==> config.mk <==
export PLATFORM = ihp-sg13g2
export DESIGN_NAME = dot_product
export DESIGN_NICKNAME = d
export VERILOG_FILES = /design/src/rtl/test_arb_parallel_pkg.sv /design/src/rtl/test_arb_parallel_dot_product.sv
export SDC_FILE = /design/constraint.sdc
export NUM_CORES = 1
export LEC_CHECK = 0
export ABC_AREA = 1
export BUFFER_PORTS_ARGS = -buffer_cell sg13g2_buf_2
export CORE_MARGIN = 20
export CORE_UTILIZATION = 40
export DETAILED_ROUTE_END_ITERATION = 8
export PLACE_DENSITY = 0.58
export SYNTH_ARGS = -nofsm -noshare
export SYNTH_HDL_FRONTEND = slang
export SYNTH_SLANG_ARGS = --single-unit
==> constraint.sdc <==
create_clock -name vclk -period 3.88
set_input_delay 0.194 -clock vclk [all_inputs]
set_output_delay 0.194 -clock vclk [all_outputs]
set_load 0.01 [all_outputs]
==> src/rtl/test_arb_parallel_pkg.sv <==
// Shared types and constants for the parallel matrix-multiply block.
//   state_t : sequencing states (LOAD, COMPUTE, OUT, DONE)
//   ELEM_W  : width of one input matrix element
//   PROD_W  : width of one element product
//   RES_W   : width of one result element / accumulator
package test_arb_parallel_pkg;

   localparam int unsigned ELEM_W = 8;
   localparam int unsigned PROD_W = 2 * ELEM_W;
   localparam int unsigned RES_W  = 64;

   typedef enum logic [1:0] {
      LOAD    = 2'd0,
      COMPUTE = 2'd1,
      OUT     = 2'd2,
      DONE    = 2'd3
   } state_t;

endpackage

==> src/rtl/test_arb_parallel_dot_product.sv <==
// Combinational unsigned dot product of one row and one column.
//   row   : LEN packed 8-bit elements, element 0 in the most-significant byte
//   col   : LEN packed 8-bit elements, same packing as row
//   sum_c : full-precision sum of the LEN element products
module dot_product
   import test_arb_parallel_pkg::*;
#(
   parameter int unsigned LEN = 5
) (
   input  logic [LEN*ELEM_W-1:0] row,
   input  logic [LEN*ELEM_W-1:0] col,
   output logic [RES_W-1:0]      sum_c
);

   logic [PROD_W-1:0] prod;

   // Multiply-accumulate across the vector; each product is 16 bits, sum is 64 bits.
   always_comb begin
      prod  = '0;
      sum_c = '0;
      for (int k = 0; k < int'(LEN); k++) begin
         prod  = PROD_W'(row[LEN*ELEM_W-1-ELEM_W*k -: ELEM_W]) *
                 PROD_W'(col[LEN*ELEM_W-1-ELEM_W*k -: ELEM_W]);
         sum_c = sum_c + RES_W'(prod);
      end
   end

endmodule

==> flow_summary.yaml, run 1 <==
run_status:
  outcome: "finished clean"
setup_path:
  crit_slowest_cell: "sg13g2_xnor2_1"
  cpPeakStageDelay_ps: 190
  crit_path_start: "row[30]"
  critical-path-top-cell-by-count: "sg13g2_xnor2_1"
  critical_path.endpoint: "sum_c[15]"
  critical_path.max_fanout: 8
  worstSetupEndpointType: "output pin"
  arrival_ps: 3620
  timing.critical_path.from_type: "primary input"
  timing.setup.critical_path_class: "in2out"
  required_ps: 3690
  cp.buffers_inverters: 5
  cp_num_cells: 29
  path_delay_family: "XOR/XNOR gates"
routing:
  drt-wirelength-per-cell_um: 19.9
  via_count: 15730
  avgViaCountPerCell: 5.41
  number_of_drc_violations_after_detailed_routing: 0
  postRouteAntennaNets: 0
  drt_pre_antenna_iters: 5
  finalWirelength_um: 57800
  drt_iter0_drc: 617
layout:
  commonest_cells_after_routing_fill_and_taps_aside: "sg13g2_nand2_1 (516), sg13g2_xnor2_1 (361), sg13g2_inv_1 (320)"
  seqCellArea_um2: 0
  antennaDiodeCount: 0
  numSequentialCells: 0
  clock_buffer_count: 0
  nets: 2990
  commonest_non_fill_non_tap_cell_in_the_layout: "sg13g2_nand2_1"
  syn_to_final_growth_pct: 7.42
  drive_gt1_share_pct: 14.6
timing:
  drv_fanout: 0
  tightestPinTransition_ps: 226
  whs_ps: 761
  clock.fmax_mhz: 262
  report.final.setup_viol: 0
  finalMaxSlewViolations: 0
  relSlewSlack_pct: 91.0
  period_share_pct: 98.3
  rsz0062_at_grt: "true"
  hold_viol_final: 0
  layout_min_cycle_time_ps: 3820
synth:
  synth_sequential_area_ratio_pct: 0
  synth_cells: 2709
  synth_top_area_share_pct: 20.2
  synth.cell_area_um2: 25900
  yosys.area.top_type: "sg13g2_xnor2_1"
  synth.avg_cell_area_um2: 9.56
  yosysWarnings: 0
  ys_types: 33
  leading_post_synthesis_cells_by_cell_area: "sg13g2_xnor2_1 (20%), sg13g2_nand2_1 (17%), sg13g2_xor2_1 (10%)"
hold_path:
  worst_hold_path.num_cells: 4
  min_path_type: "in2out"
place:
  portBuffers: 99
  detailedPlacementHpwl_um: 50100
  gp_congestion: 0.519
floorplanning:
  chip_height_um: 294
  design.portCount: 144
  floorplan.die_area_um2: 86700
  rows: 66
  initial_utilization_pct: 40.9
  core_region_area_um2: 63300
  tap-cell-count: 0
  die_width_um: 294
flow_run:
  maxCapViolations: 0
grt:
  use_metal2_pct: 19.4
  number_of_antenna_violations_at_the_first_check_in_global_routing: 0
  grt.overflow.total: 0
  globalRouteTotalUtil_pct: 8.09
  grt_start_max_net_pins: 9
  grt_pass1_vias: 14632
  top_usage_layer: "Metal2"
  grt_first_pass_wirelength_um: 86300
  global_route_track_usage_on_metal4_pct: 0
  groute.layer.metal3.usage_pct: 13.5
## repair_timing
action,CTS,global route
pin swaps,25,248
setup buffers,23,149
hold buffers,0,0
setup endpoints to repair,4,10
gates resized for setup,10,193
## layer usage
layer	vias to the layer above	wire length, um
Metal1	8642	-
Metal2	6836	31700
Metal3	252	25000
Metal4	0	1140
Metal5	-	0
## cell type report
class                      count  area, um2
fill                        4284      35500
multi-input combinational   2235      22800
timing repair buffer         294       2850
inverter                     334       1850
tie                           45        327
## tightest hold or removal path: stages
cell,delay [ps]
sg13g2_buf_2,100
sg13g2_nand2_1,100
sg13g2_xnor2_1,80
sg13g2_buf_2,90
## synthesized netlist by cell type, types with 8 or more instances
library cell,number
sg13g2_nand3_1,271
sg13g2_nor2b_1,90
sg13g2_nor2_1,219
sg13g2_nand2_1,597
sg13g2_xnor2_1,361
sg13g2_buf_8,27
sg13g2_nand2_2,112
sg13g2_a21oi_1,201
sg13g2_a22oi_1,17
sg13g2_buf_1,58
sg13g2_nor2_2,8
sg13g2_a21oi_2,19
sg13g2_xor2_1,184
sg13g2_nand2b_1,58
sg13g2_buf_2,19
sg13g2_and2_1,25
sg13g2_inv_1,323
sg13g2_o21ai_1,37
sg13g2_inv_2,9
sg13g2_buf_4,32
## cells by family after synthesis
group	synth area share, %
simple gates	44.8
xor+xnor	30.5
buf+inv	14.2
compound gates	10.4
other cells	0.0280
## worst min-delay path by stage
| stage | to | start |
|---|---|---|
| 2_1_floorplan | sum_c[0] | row[32] |
| 3_3_place_gp | sum_c[0] | col[32] |
| 3_5_place_dp | sum_c[0] | col[32] |
| 4_1_cts | sum_c[0] | col[32] |
| 5_1_grt | sum_c[0] | col[32] |
| 6_report | sum_c[0] | col[32] |
## metrics by stage
stage               setup WS (ps)  cell area (um2)  utilization (%)  setup TNS (ps)  instances
finish                       64.8            27800             43.9               0       2908
global route                 -292            27800             43.9           -1470       2908
CTS                          3.56            25700             40.6               0       2763
detailed placement           -127            25500             40.2            -370       2740
global placement            -7.47            25500             40.2           -7.47       2740
floorplan                     568            26200                -               0       2753
Power of run 1 is not shown: default switching activity piles up to over one toggle a cycle in this logic, so the estimate is an artifact.
==> run 2: changes to the inputs <==
- RECOVER_POWER: unset -> 50
==> run 2 against run 1 <==
First-iteration DRC count grew 2.9%. Worst hold slack gained 0.92 ps. Cell count unchanged. Wire length is essentially flat. Sequential share of layout area is the same. Die area is the same. Clock-buffer cell count did not move. Maximum frequency barely moved. Final area is essentially flat.
==> flow_summary.yaml, run 2 (synthesis results as in run 1) <==
routing:
  drt_pre_antenna_iters: 5
  drt-wirelength-per-cell_um: 19.9
  avgViaCountPerCell: 5.42
  number_of_drc_violations_after_detailed_routing: 0
  via_count: 15765
  finalWirelength_um: 57800
  postRouteAntennaNets: 0
  drt_iter0_drc: 635
layout:
  syn_to_final_growth_pct: 7.40
  fillers: 4284
  numSequentialCells: 0
  antennaDiodeCount: 0
  clock_buffer_count: 0
  seqCellArea_um2: 0
  commonest_non_fill_non_tap_cell_in_the_layout: "sg13g2_nand2_1"
  commonest_cells_after_routing_fill_and_taps_aside: "sg13g2_nand2_1 (516), sg13g2_xnor2_1 (361), sg13g2_inv_1 (320)"
  final_area_um2: 27800
  nets: 2990
  area_taken_by_multi_input_logic_gates_um2: 22800
  drive_gt1_share_pct: 14.5
setup_path:
  critical_path.max_fanout: 8
  worstSetupEndpointType: "output pin"
  arrival_ps: 3620
  timing.critical_path.from_type: "primary input"
  required_ps: 3690
  critical-path-top-cell-by-count: "sg13g2_xnor2_1"
  crit_slowest_cell: "sg13g2_xnor2_1"
  cpPeakStageDelay_ps: 190
  timing.setup.critical_path_class: "in2out"
timing:
  rsz0062_at_grt: "true"
  report.final.setup_viol: 0
  clock.fmax_mhz: 262
  drv_fanout: 0
  finalMaxSlewViolations: 0
  hold_viol_final: 0
  tightestPinTransition_ps: 221
  period_share_pct: 98.4
  relSlewSlack_pct: 91.2
  layout_min_cycle_time_ps: 3820
floorplanning:
  floorplan.die_area_um2: 86700
  chip_height_um: 294
  rows: 66
  initial_utilization_pct: 40.9
  core_region_area_um2: 63300
  tap-cell-count: 0
  design.portCount: 144
  die_width_um: 294
grt:
  top_usage_layer: "Metal2"
  grt_pass1_vias: 14632
  grt_start_max_net_pins: 9
  global_route_track_usage_on_metal4_pct: 0
  number_of_antenna_violations_at_the_first_check_in_global_routing: 0
  globalRouteTotalUtil_pct: 8.09
  grt_first_pass_wirelength_um: 86300
  use_metal2_pct: 19.4
  groute.layer.metal3.usage_pct: 13.5
  grt.overflow.total: 0
flow_run:
  maxCapViolations: 0
run_status:
  outcome: "finished clean"
hold_path:
  hp-start: "col[32]"
  min_path_type: "in2out"
  worst_hold_path.endpoint: "sum_c[0]"
  worst_hold_path.num_cells: 4
place:
  detailedPlacementHpwl_um: 50100
  gp_congestion: 0.519
  portBuffers: 99
  dpl-instance-area_um2: 25500
==> run 2: changes by cell type in the layout (fill, tap and decap cells not counted) <==
cell,delta
sg13g2_buf_1,+2
sg13g2_buf_2,-2
==> run 2: stage by stage <==
stage	utilization, %	worst slack, ps	hold slack (ps)	setup TNS, ps	cells
final	43.9	61.4	762	0	2908
after CTS	40.6	3.56	780	0	2763
after global routing	43.9	-292	817	-1470	2908
after global placement	40.2	-7.47	771	-7.47	2740
after detailed placement	40.2	-127	777	-370	2740
after floorplan	-	568	638	0	2753
==> run 2: worst max-delay path, delay by kind of cell <==
kind | cells | cell delay (ps)
xor gates and xnor gates | 13 | 2020
buffers and inverters | 5 | 480
AOI/OAI and AO/OA | 4 | 390
and+or+nand+nor | 7 | 520
==> run 2: area by class of cell <==
type	count	share of cell area [%]
Inverter	334	6.65
Timing Repair Buffer	294	10.2
Multi-Input combinational cell	2235	81.9
Tie cell	45	1.17
==> run 2: worst max path at each step <==
stage                  from        end  slack [ps]  depth (start not counted)
floorplan           col[22]  sum_c[17]         570                         28
global placement    row[17]  sum_c[17]          -7                         37
detailed placement  row[17]  sum_c[17]        -130                         37
CTS                  row[3]  sum_c[17]           4                         33
global route        row[11]  sum_c[15]        -290                         33
finish              row[30]  sum_c[15]          60                         29
==> run 2: repair_timing <==
action | 4_1_cts | 5_1_grt
setup buffers | 23 | 149
pin swaps | 25 | 248
resized for setup | 10 | 193
hold buffers | 0 | 0
setup endpoints to repair | 4 | 10
==> run 2: metal layers <==
layer / routed length, um / part of all wire, %
Metal2: 31600 / 55
Metal3: 25000 / 43
Metal4: 1270 / 2.2
Metal5: 0 / 0
Power of run 2 is left out for the same reason.
==> run 3: changes to the inputs <==
- CELL_PAD_IN_SITES_DETAIL_PLACEMENT: unset -> 1
- CELL_PAD_IN_SITES_GLOBAL_PLACEMENT: unset -> 2
- CORE_UTILIZATION: 40 -> 37
- PLACE_DENSITY: 0.58 -> 0.88
==> run 3 against run 2 <==
The run now ends with negative setup slack unresolved. Via count increased by 1.4%. Sequential share of layout area unchanged. Global-route usage increased by 0.75 points.
==> flow_summary.yaml, run 3 (synthesis results as in run 1) <==
run_status:
  outcome: "finished, violations left"
  failed_checks: "negative setup slack"
timing:
  setup_slack_ps: -168
  layout_min_cycle_time_ps: 4050
  hold_viol_final: 0
  drv_fanout: 0
  tightestPinTransition_ps: 281
  report.final.setup_viol: 5
  setup_total_negative_slack_ps: -597
  rsz0062_at_grt: "true"
  period_share_pct: 104
  relSlewSlack_pct: 88.8
  finalMaxSlewViolations: 0
  whs_ps: 820
  clock.fmax_mhz: 247
grt:
  grt.overflow.total: 0
  use_metal2_pct: 22.9
  top_usage_layer: "Metal2"
  global_route_track_usage_on_metal4_pct: 0
  grt_start_max_net_pins: 9
  groute.layer.metal3.usage_pct: 13.5
  globalRouteTotalUtil_pct: 8.84
  number_of_antenna_violations_at_the_first_check_in_global_routing: 0
  grt_first_pass_wirelength_um: 102000
  grt_pass1_vias: 16160
floorplanning:
  chip_height_um: 305
  rows: 69
  floorplan.die_area_um2: 92800
  initial_utilization_pct: 37.6
  core_region_area_um2: 68900
  design.portCount: 144
  die_width_um: 305
  tap-cell-count: 0
layout:
  post-route-util_pct: 40.5
  drive_gt1_share_pct: 13.5
  commonest_non_fill_non_tap_cell_in_the_layout: "sg13g2_nand2_1"
  clock_buffer_count: 0
  antennaDiodeCount: 0
  numSequentialCells: 0
  nets: 3038
  seqCellArea_um2: 0
  syn_to_final_growth_pct: 7.73
  layoutNonFillerInstCount: 2956
  commonest_cells_after_routing_fill_and_taps_aside: "sg13g2_nand2_1 (538), sg13g2_xnor2_1 (361), sg13g2_inv_1 (320)"
setup_path:
  timing.critical_path.from_type: "primary input"
  required_ps: 3690
  critical-path-top-cell-by-count: "sg13g2_xnor2_1"
  cp.buffers_inverters: 4
  arrival_ps: 3850
  critical_path.max_fanout: 6
  path_delay_family: "XOR/XNOR gates"
  timing.setup.critical_path_class: "in2out"
  cpPeakStageDelay_ps: 220
  worstSetupEndpointType: "output pin"
  crit_slowest_cell: "sg13g2_xor2_1"
routing:
  drt_iter0_drc: 585
  number_of_drc_violations_after_detailed_routing: 0
  avgViaCountPerCell: 5.41
  via_count: 15989
  finalWirelength_um: 66700
  postRouteAntennaNets: 0
  drt_pre_antenna_iters: 5
  drt-wirelength-per-cell_um: 22.6
place:
  gp_congestion: 0.518
  portBuffers: 99
  detailedPlacementHpwl_um: 57800
  placed_cells_incl_taps: 2763
clock_network:
  holdBufCountCts: 0
hold_path:
  min_path_type: "in2out"
flow_run:
  maxCapViolations: 0
run 3: changes by cell type in the layout (fill, tap and decap cells not counted), moves of 4 or more:
cell and delta:
sg13g2_buf_1 +43, sg13g2_nor2_1 +6, sg13g2_nand2_1 +22, sg13g2_and2_2 +4, sg13g2_buf_2 +25, sg13g2_nor2_2 -6, sg13g2_and2_1 -4, sg13g2_nand2_2 -22
sg13g2_buf_4 -17
run 3: repair_timing:
item | CTS | global route
pin swaps | 88 | 167
gates resized for setup | 45 | 113
setup buffers | 99 | 100
setup endpoints to repair | 6 | 10
run 3: layout make-up:
cell class	instances	area [um2]
tie	45	327
fill	5804	41000
multi-input combinational	2235	22700
inverter	334	1850
timing repair buffer	342	3050
run 3: path summary, 6_finish.rpt:
check | start | endpoint | slack [ps] | cells after the start
setup / recovery | row[27] | sum_c[15] | -170 | 29
hold / removal | col[32] | sum_c[0] | 820 | 4
run 3: tightest hold or removal path: stages:
cell and delay, ps:
sg13g2_buf_2 100, sg13g2_nand2_1 140, sg13g2_xnor2_1 100, sg13g2_buf_1 90
run 3: metrics by stage:
stage,instance area [um2],setup slack (ps)
2_1_floorplan,26200,568
4_1_cts,26700,-40.5
3_3_place_gp,25700,-127
3_5_place_dp,25700,-257
6_report,27900,-168
5_1_grt,27900,-549
run 3: metal layers:
metal   routed length (um)  vias up
Metal5                   0        -
Metal2               38700     7062
Metal1                   -     8731
Metal3               26900      196
Metal4                1140        0
Power of run 3 is left out for the same reason.
